`config.mk`:
```
export PLATFORM = ihp-sg13g2
export DESIGN_NAME = fetch_decode_queue
export DESIGN_NICKNAME = d
export VERILOG_FILES = /design/src/rtl/rv_fetch_pkg.sv /design/src/rtl/fetch_decode_queue.sv
export SDC_FILE = /design/constraint.sdc
export NUM_CORES = 1
export LEC_CHECK = 0
export BUFFER_PORTS_ARGS = -buffer_cell sg13g2_buf_1
export CAP_MARGIN = 20
export CORE_ASPECT_RATIO = 0.6
export CORE_UTILIZATION = 50
export CTS_CLUSTER_SIZE = 5
export DETAILED_ROUTE_END_ITERATION = 10
export MAX_ROUTING_LAYER = Metal4
export PLACE_DENSITY = 0.81
export RECOVER_POWER = 50
export SYNTH_ARGS = -nofsm -noshare
export SYNTH_HDL_FRONTEND = slang
export SYNTH_SLANG_ARGS = --single-unit
export TNS_END_PERCENT = 5
```
`constraint.sdc`:
```
create_clock -name clk -period 8.65 [get_ports clk]
set_clock_uncertainty 0.1 [all_clocks]
set_input_delay 1.73 -clock clk [delete_from_list [all_inputs] [get_ports clk]]
set_output_delay 1.73 -clock clk [all_outputs]
set_load 0.1 [all_outputs]
```
`src/rtl/rv_fetch_pkg.sv`:
```
// rtl/rv_fetch_pkg.sv - packet type and constants shared by the fetch/decode queue
package rv_fetch_pkg;

  localparam int          FETCH_XLEN = 32;
  localparam logic [31:0] NOP_INSTR  = 32'h0000_0013;

  typedef struct packed {
    logic [FETCH_XLEN-1:0] pc;
    logic [FETCH_XLEN-1:0] instr;
    logic [FETCH_XLEN-1:0] pc_plus4;
  } fetch_pkt_t;

endpackage

```
`src/rtl/fetch_decode_queue.sv`:
```
// rtl/fetch_decode_queue.sv - elastic fetch-to-decode packet queue with flush
// Optional same-cycle empty-queue bypass enabled by defining FDQ_BYPASS_EN.
module fetch_decode_queue
  import rv_fetch_pkg::*;
#(
  parameter int XLEN  = 32,
  parameter int DEPTH = 4
) (
  input  logic                     clk,
  input  logic                     reset,
  input  logic                     flush,
  input  logic                     in_valid,
  output logic                     in_ready,
  input  logic [XLEN-1:0]          in_pc,
  input  logic [XLEN-1:0]          in_instr,
  input  logic [XLEN-1:0]          in_pc_plus4,
  output logic                     out_valid,
  input  logic                     out_ready,
  output logic [XLEN-1:0]          out_pc,
  output logic [XLEN-1:0]          out_instr,
  output logic [XLEN-1:0]          out_pc_plus4,
  output logic [$clog2(DEPTH):0]   count
);

  localparam int PW = $clog2(DEPTH);
  localparam int CW = PW + 1;

  fetch_pkt_t      mem_q [DEPTH];
  fetch_pkt_t      mem_d [DEPTH];
  logic [PW-1:0]   wr_ptr_q, wr_ptr_d;
  logic [PW-1:0]   rd_ptr_q, rd_ptr_d;
  logic [CW-1:0]   count_q, count_d;

  fetch_pkt_t      in_pkt;
  fetch_pkt_t      head_pkt;
  logic            empty;
  logic            full;
  logic            bypass;
  logic            push;
  logic            pop;
  logic            mem_wr;
  logic            mem_rd;

  assign in_pkt = '{pc: in_pc, instr: in_instr, pc_plus4: in_pc_plus4};
  assign empty  = (count_q == '0);
  assign full   = (count_q == CW'(DEPTH));

`ifdef FDQ_BYPASS_EN
  assign bypass = !flush && empty && in_valid;
`else
  assign bypass = 1'b0;
`endif

  assign in_ready  = !flush && !full;
  assign out_valid = !flush && (!empty || bypass);
  assign head_pkt  = bypass ? in_pkt : mem_q[rd_ptr_q];

  assign push = in_valid && in_ready;
  assign pop  = out_valid && out_ready;
  // A bypassed packet consumed this cycle never touches storage or pointers.
  assign mem_wr = push && !(bypass && out_ready);
  assign mem_rd = pop && !bypass;

  assign out_pc       = out_valid ? head_pkt.pc       : '0;
  assign out_instr    = out_valid ? head_pkt.instr    : XLEN'(NOP_INSTR);
  assign out_pc_plus4 = out_valid ? head_pkt.pc_plus4 : '0;
  assign count        = count_q;

  always_comb begin
    mem_d    = mem_q;
    wr_ptr_d = wr_ptr_q;
    rd_ptr_d = rd_ptr_q;
    count_d  = count_q;
    if (flush) begin
      wr_ptr_d = '0;
      rd_ptr_d = '0;
      count_d  = '0;
    end else begin
      if (mem_wr) begin
        mem_d[wr_ptr_q] = in_pkt;
        wr_ptr_d        = PW'(wr_ptr_q + 1'b1);
      end
      if (mem_rd) begin
        rd_ptr_d = PW'(rd_ptr_q + 1'b1);
      end
      case ({mem_wr, mem_rd})
        2'b10:   count_d = CW'(count_q + 1'b1);
        2'b01:   count_d = CW'(count_q - 1'b1);
        default: count_d = count_q;
      endcase
    end
  end

  always_ff @(posedge clk or posedge reset) begin
    if (reset) begin
      for (int i = 0; i < DEPTH; i++) begin
        mem_q[i] <= '0;
      end
      wr_ptr_q <= '0;
      rd_ptr_q <= '0;
      count_q  <= '0;
    end else begin
      mem_q    <= mem_d;
      wr_ptr_q <= wr_ptr_d;
      rd_ptr_q <= rd_ptr_d;
      count_q  <= count_d;
    end
  end

endmodule
```
==> flow_metrics.tcl, run 1 <==
set metrics [dict create \
    grt_pass1_vias 12000 \
    max_freq_ghz 0.192 \
    tapCellCount 0 \
    antenna_cells_inserted 0 \
    clk_latency_ns 0.31 \
    dieArea_um2 84900 \
    syn-instance-count 1096 \
    final_util 0.602 \
    startpoint "flush" \
    place.gp.congestion 0.595 \
    fin_area_um2 38200 \
    syn-mean-instance-area_um2 29.7 \
    dr.pass1.iters 4 \
    holdBufCountCts 0 \
    maxCapViolCount 0 \
    initial_core_util 0.513 \
    track_usage 0.124 \
    grt_setup_unrepaired "no" \
    power_frac_clock 0.367 \
    clk_path_buf_depth 3 \
    arrival_ns 3.38 \
    peakVddDrop_uv 3050 \
    clk_pin_slew_worst_paths_ns 0.02 \
    yosys.area.top_type_share 0.588 \
    cts_tree "done" \
    drc 0 \
    min_path_type "flop to flop" \
    drive_gt1_frac 0.0667 \
    cts_setup_buffers 0 \
    ys_ff_latch 391 \
    hold_start "mem_q[41]" \
    path_class "input port to output port" \
    placed_cell_area_um2 33800 \
    std_cell_rows 51 \
    required_ns 6.82 \
    netSwitchingFraction 0.179 \
    power.switching_uw 1110 \
    final-instance-count-excl-fill 1485 \
    comb_power_share 0.106 \
    hold_viol 0 \
    syn2layout_area_growth_pct 17.3 \
    synth_area_leader_cell "dfrbpq_1" \
    ys_warn_count 1 \
    core-area_um2 63500 \
    ioPinCount 202 \
    h-tree-depth 4 \
    first_iter_violations 462 \
    synth.area.top_cells "dfrbpq_1 59%, mux2_1 21%, mux4_1 11%, and2_1 2.6%, buf_8 2.0%" \
    seqPwrFrac 0.527 \
    report.power.total_uw 6220 \
    grt_max_degree 17 \
    worst_slew_pin_slew_ns 0.762 \
    hpwlAfterDp_mm 42.1 \
    io_buffers 201 \
    grt_pass1_wl_mm 90.9 \
    status "finished, violations left" \
    postRouteAntennaNets 0 \
    cts_made_buffers 96 \
    place_inst 1386 \
    cts_resized 0 \
    setup_tns_ns 0 \
    p_per_area_nw_per_um2 163 \
    synth_cell_types 28 \
    cp_max_fo 8 \
    drv_fanout 1 \
    slew_headroom 0.696 \
    wl_per_cell_um 39.0 \
    overflow 0 \
    final_nets 1585 \
    fin_crit_sh 0.602 \
    layout_common_cells "391 x dfrbpq_1, 385 x mux2_1, 373 x buf_1, 97 x buf_16, 96 x mux4_1" \
    via_per_inst 6.96 \
    root_buffer "buf_16" \
    final_common_cell "dfrbpq_1" \
    seq_area_frac_synth 0.588 \
    p_leak_uw 1.94 \
    antenna_found_initial 0 \
    critPathCaptureType "output port" \
    period_needed_ns 5.21 \
    slew_viol_final 0 \
    vias 10300 \
    r2r-start "count[0]" \
    worstSetupStartpointType "input port" \
    internal-power_uw 5110 \
    routed_wl_mm 57.9 \
    setup-violations-final 0 \
    synth.cell_area_um2 32600 \
    chipHeight_um 233 \
    violations "max-fanout violations" \
    synth_fp_nets 1197 \
    die_width_um 365 \
    cts.sinks 391 \
]
layer usage:
layer | GRT usage | vias up | routed length, µm
Metal2 | 0.217 | 5048 | 31200
Metal4 | 0 | 0 | 294
Metal3 | 0.148 | 59 | 26400
Metal1 | - | 5234 | -
Metal5 | - | - | 0
logic make-up (layout without fill, tap and decap cells):
logic type,Yosys count,after routing,synth area share
and+or+nand+nor,127,127,0.0356
muxes,481,481,0.327
DFF,391,391,0.588
AOI/OAI and AO/OA,8,8,0.00301
buffers and inverters,86,475,0.0459
xor gates and xnor gates,3,3,0.00134
final timing paths:
path                                 end  slack (ns)  depth (start not counted)
setup reg to reg               mem_q[42]        5.97                          9
setup / recovery           out_instr[11]        3.44                          8
min in group asynchronous      mem_q[41]        1.61                          2
hold reg to reg                mem_q[41]        0.21                          1
max in group asynchronous      mem_q[13]        5.31                          9
hold / removal                 mem_q[41]        0.21                          1
through the flow:
stage / hold WS (ns) / worst slack (ns)
6_report: 0.214 / 3.44
5_1_grt: 0.220 / 3.20
4_1_cts: 0.216 / 3.36
3_5_place_dp: 0.209 / 3.39
3_3_place_gp: 0.208 / 3.45
2_1_floorplan: 0.199 / 0.0341
area by class of cell:
type / count / area (µm²)
Fill cell: 2796 / 25200
Sequential cell: 391 / 19200
Multi-Input combinational cell: 619 / 11900
Clock buffer: 98 / 4420
Timing Repair Buffer: 373 / 2710
Inverter: 3 / 16.3
Clock inverter: 1 / 5.44
registers in the layout, indices dropped and copies added (netlist names):
signal	cells
mem_q	384
wr_ptr_q	2
count	3
rd_ptr_q	2
cells in the mapped netlist, drive strengths merged:
| cell type | number |
|---|---|
| xnor2 | 3 |
| a21oi | 4 |
| mux4 | 96 |
| a21o | 1 |
| nor2 | 9 |
| or3 | 2 |
| nand3 | 2 |
| dfrbpq | 391 |
| nand4 | 1 |
| o21ai | 1 |
| inv | 3 |
| and3 | 1 |
| nand2 | 2 |
| nand3b | 3 |
| and2 | 94 |
| nor3 | 2 |
| nor2b | 6 |
| a221oi | 2 |
| nand2b | 4 |
| buf | 83 |
| nor4 | 1 |
| mux2 | 385 |
power by group through the flow:
stage	sequential [µW]	combinational, µW	clock (µW)
floorplan	3290	550	0
global placement	3280	644	0
detailed placement	3290	657	0
CTS	3280	664	2290
global route	3320	710	2370
finish	3280	659	2280
critical path: stages:
cell and delay [ns]:
buf_1 0.10, nor2_1 0.33, buf_1 0.26, buf_1 0.18
buf_1 0.15, buf_1 0.17, and2_1 0.11, buf_1 0.34
(Power assumes the default switching activity.)
==> run 2: changes to the inputs <==
--- a/config.mk
+++ b/config.mk
@@ -5,6 +5,7 @@
 export SDC_FILE = /design/constraint.sdc
 export NUM_CORES = 1
 export LEC_CHECK = 0
+export ABC_AREA = 1
 export BUFFER_PORTS_ARGS = -buffer_cell sg13g2_buf_1
 export CAP_MARGIN = 20
 export CORE_ASPECT_RATIO = 0.6
@@ -12,7 +13,7 @@
 export CTS_CLUSTER_SIZE = 5
 export DETAILED_ROUTE_END_ITERATION = 10
 export MAX_ROUTING_LAYER = Metal4
-export PLACE_DENSITY = 0.81
+export PLACE_DENSITY = 0.8
 export RECOVER_POWER = 50
 export SYNTH_ARGS = -nofsm -noshare
 export SYNTH_HDL_FRONTEND = slang
==> constraint.sdc (replaced) <==
create_clock -name clk -period 4.7 [get_ports clk]
set_clock_uncertainty 0.1 [all_clocks]
set_input_delay 0.94 -clock clk [delete_from_list [all_inputs] [get_ports clk]]
set_output_delay 0.94 -clock clk [all_outputs]
set_load 0.1 [all_outputs]
==> run 2 against run 1 <==
  * The flow still finishes with violations (max-fanout violations)
  * Non-clock buffer count grew 129
  * Sequential power grew 100%
  * Critical path depth is the same
  * Sequential share of layout area shrank 3.7 points
  * Synthesized cell count grew 96%
  * Via count grew 57%
  * Worst hold slack lost 0.031 ns
  * Register-to-register slack lost 3.6 ns
  * Critical endpoint is now out_pc[14]
==> flow_metrics.tcl, run 2 <==
set metrics [dict create \
    status "finished, violations left" \
    violations "max-fanout violations" \
    multi_input_area_um2 13000 \
    synth.cell_area_um2 37700 \
    largest_register "mem_q" \
    path_class "input port to output port" \
    io_buffers 201 \
    yosys.area.top_type_share 0.508 \
    period_needed_ns 3.62 \
    report.power.total_uw 14300 \
    final_nets 2674 \
    regArea_um2 19200 \
    required_ns 3.66 \
    hold_viol 0 \
    place.gp.congestion 0.630 \
    die_width_um 389 \
    largest_reg_flops 384 \
    holdBufCountCts 0 \
    p_leak_uw 2.32 \
    postRouteAntennaNets 0 \
    crit_path_frequent_cell "buf_1" \
    final_common_cell "buf_1" \
    ys_ff_latch 391 \
    overflow 0 \
    fin_crit_sh 0.770 \
    drc 0 \
    synth_ff_type "dfrbpq_1" \
    grt_pass1_wl_mm 114 \
    maxCapViolCount 0 \
    grt_max_degree 17 \
    core-area_um2 73500 \
    final_util 0.562 \
    routed_wl_mm 72.0 \
    first_iter_violations 1028 \
    synth_area_leader_cell "dfrbpq_1" \
    vias 16200 \
    syn-mean-instance-area_um2 17.6 \
    setup-violations-final 0 \
    chipHeight_um 248 \
    layout_common_cells "499 x buf_1, 486 x o21ai_1, 391 x dfrbpq_1, 319 x nand2_2, 203 x inv_1" \
    synth.area.top_cells "dfrbpq_1 51%, o21ai_1 12%, nand2_2 9.4%, buf_16 9.2%, a21oi_1 4.8%" \
    syn2layout_area_growth_pct 9.71 \
    clk_path_buf_depth 3 \
    grt_pass1_vias 16900 \
    post-synth-top-count-cell "o21ai_1" \
    hpwlAfterDp_mm 54.0 \
    antenna_cells_inserted 0 \
    nFillCells 3838 \
    arrival_ns 2.58 \
    worst_path_max_delay_cell "buf_1" \
    critPathCaptureType "output port" \
    setup_tns_ns 0 \
    cts_made_buffers 96 \
    via_per_inst 6.30 \
    grt_setup_unrepaired "no" \
    seq_area_frac_synth 0.508 \
    slew_viol_final 0 \
    peakVddDrop_uv 13600 \
    synth_fp_nets 2244 \
    std_cell_rows 55 \
    p_per_area_nw_per_um2 347 \
    slew_headroom 0.768 \
    root_buffer "buf_16" \
    crit_chain "buf_1 > inv_1 > nand2_1 > buf_1 > buf_1 > buf_1 > a21oi_1 > buf_1" \
    min_path_type "flop to flop" \
    dieArea_um2 96400 \
    cts_setup_buffers 0 \
    max_freq_ghz 0.276 \
    ioPinCount 202 \
    antenna_found_initial 0 \
    dr.pass1.iters 5 \
    drv_fanout 1 \
    drive_gt1_frac 0.165 \
    initial_core_util 0.512 \
    cts.sinks 391 \
    clk_pin_slew_worst_paths_ns 0.02 \
    tapCellCount 0 \
    track_usage 0.132 \
    cts_tree "done" \
    wl_per_cell_um 28.0 \
    ys_top_cells_by_count "486 x o21ai_1, 391 x dfrbpq_1, 324 x nand2_2" \
    worst_slew_pin_slew_ns 0.581 \
    worstSetupStartpointType "input port" \
    h-tree-depth 4 \
    syn-instance-count 2143 \
    synth_cell_types 23 \
    clk_latency_ns 0.31 \
    max_stage_delay_ns 0.37 \
    cts_resized 0 \
    cp_max_fo 8 \
    ys_warn_count 1 \
]
## run 2: changes by cell type after synthesis, sizes merged, moves of 94 or more
cell and change:
nand3 +101, nand2 +392, a21oi +195, and2 -94, inv +200, o21ai +485
nand2b +182, mux2 -385, mux4 -96
## run 2: kinds of logic (layout without fill, tap and decap cells)
family | after synthesis | in the layout | synth area share
AOI/OAI and AO/OA | 688 | 688 | 0.166
xor gates and xnor gates | 1 | 1 | 0.000385
buffers and inverters | 373 | 804 | 0.146
DFF | 391 | 391 | 0.508
and+or+nand+nor | 690 | 690 | 0.179
## run 2: area by class of cell
type	instances	share of cell area
inverters	203	0.0270
flip-flops and latches	391	0.463
clock inverters	1	0.000132
repair buffers	502	0.0883
clock buffers	98	0.107
multi-input cells	1379	0.314
## run 2: worst max-delay path: cells and delay by family
kind,cells,cell delay [ns]
and+or+nand+nor,1,0.29
buffers and inverters,6,1.25
AOI/OAI and AO/OA,1,0.11
## run 2: per-stage QoR
step | area [µm²] | instances | hold slack, ns | setup slack, ns
finish | 41300 | 2574 | 0.183 | 1.08
global route | 41300 | 2574 | 0.192 | 0.906
CTS | 41400 | 2574 | 0.184 | 1.24
detailed placement | 36900 | 2475 | 0.178 | 1.26
global placement | 36900 | 2475 | 0.175 | 1.34
floorplan | 37700 | 2143 | 0.165 | 0.137
## run 2: worst paths after layout
path	start	endpoint	slack, ns	cells after the start
setup / recovery	flush	out_pc[14]	1.08	8
hold / removal	mem_q[203]	mem_q[203]	0.18	2
setup reg to reg	count[0]	mem_q[144]	2.40	10
hold reg to reg	mem_q[203]	mem_q[203]	0.18	2
max in group asynchronous	reset	mem_q[210]	2.31	7
min in group asynchronous	reset	mem_q[247]	1.09	3
## run 2: metal layers
metal	GRT usage	up-vias	wire length (µm)
Metal1	-	8182	-
Metal3	0.159	335	32900
Metal2	0.231	7703	37400
Metal5	-	-	0
Metal4	0.000615	0	1740
## run 2: power breakdown
part	total [µW]	internal, µW	switching, µW
logic	3440	1050	2390
registers	6690	6170	521
clock network	4210	3000	1200
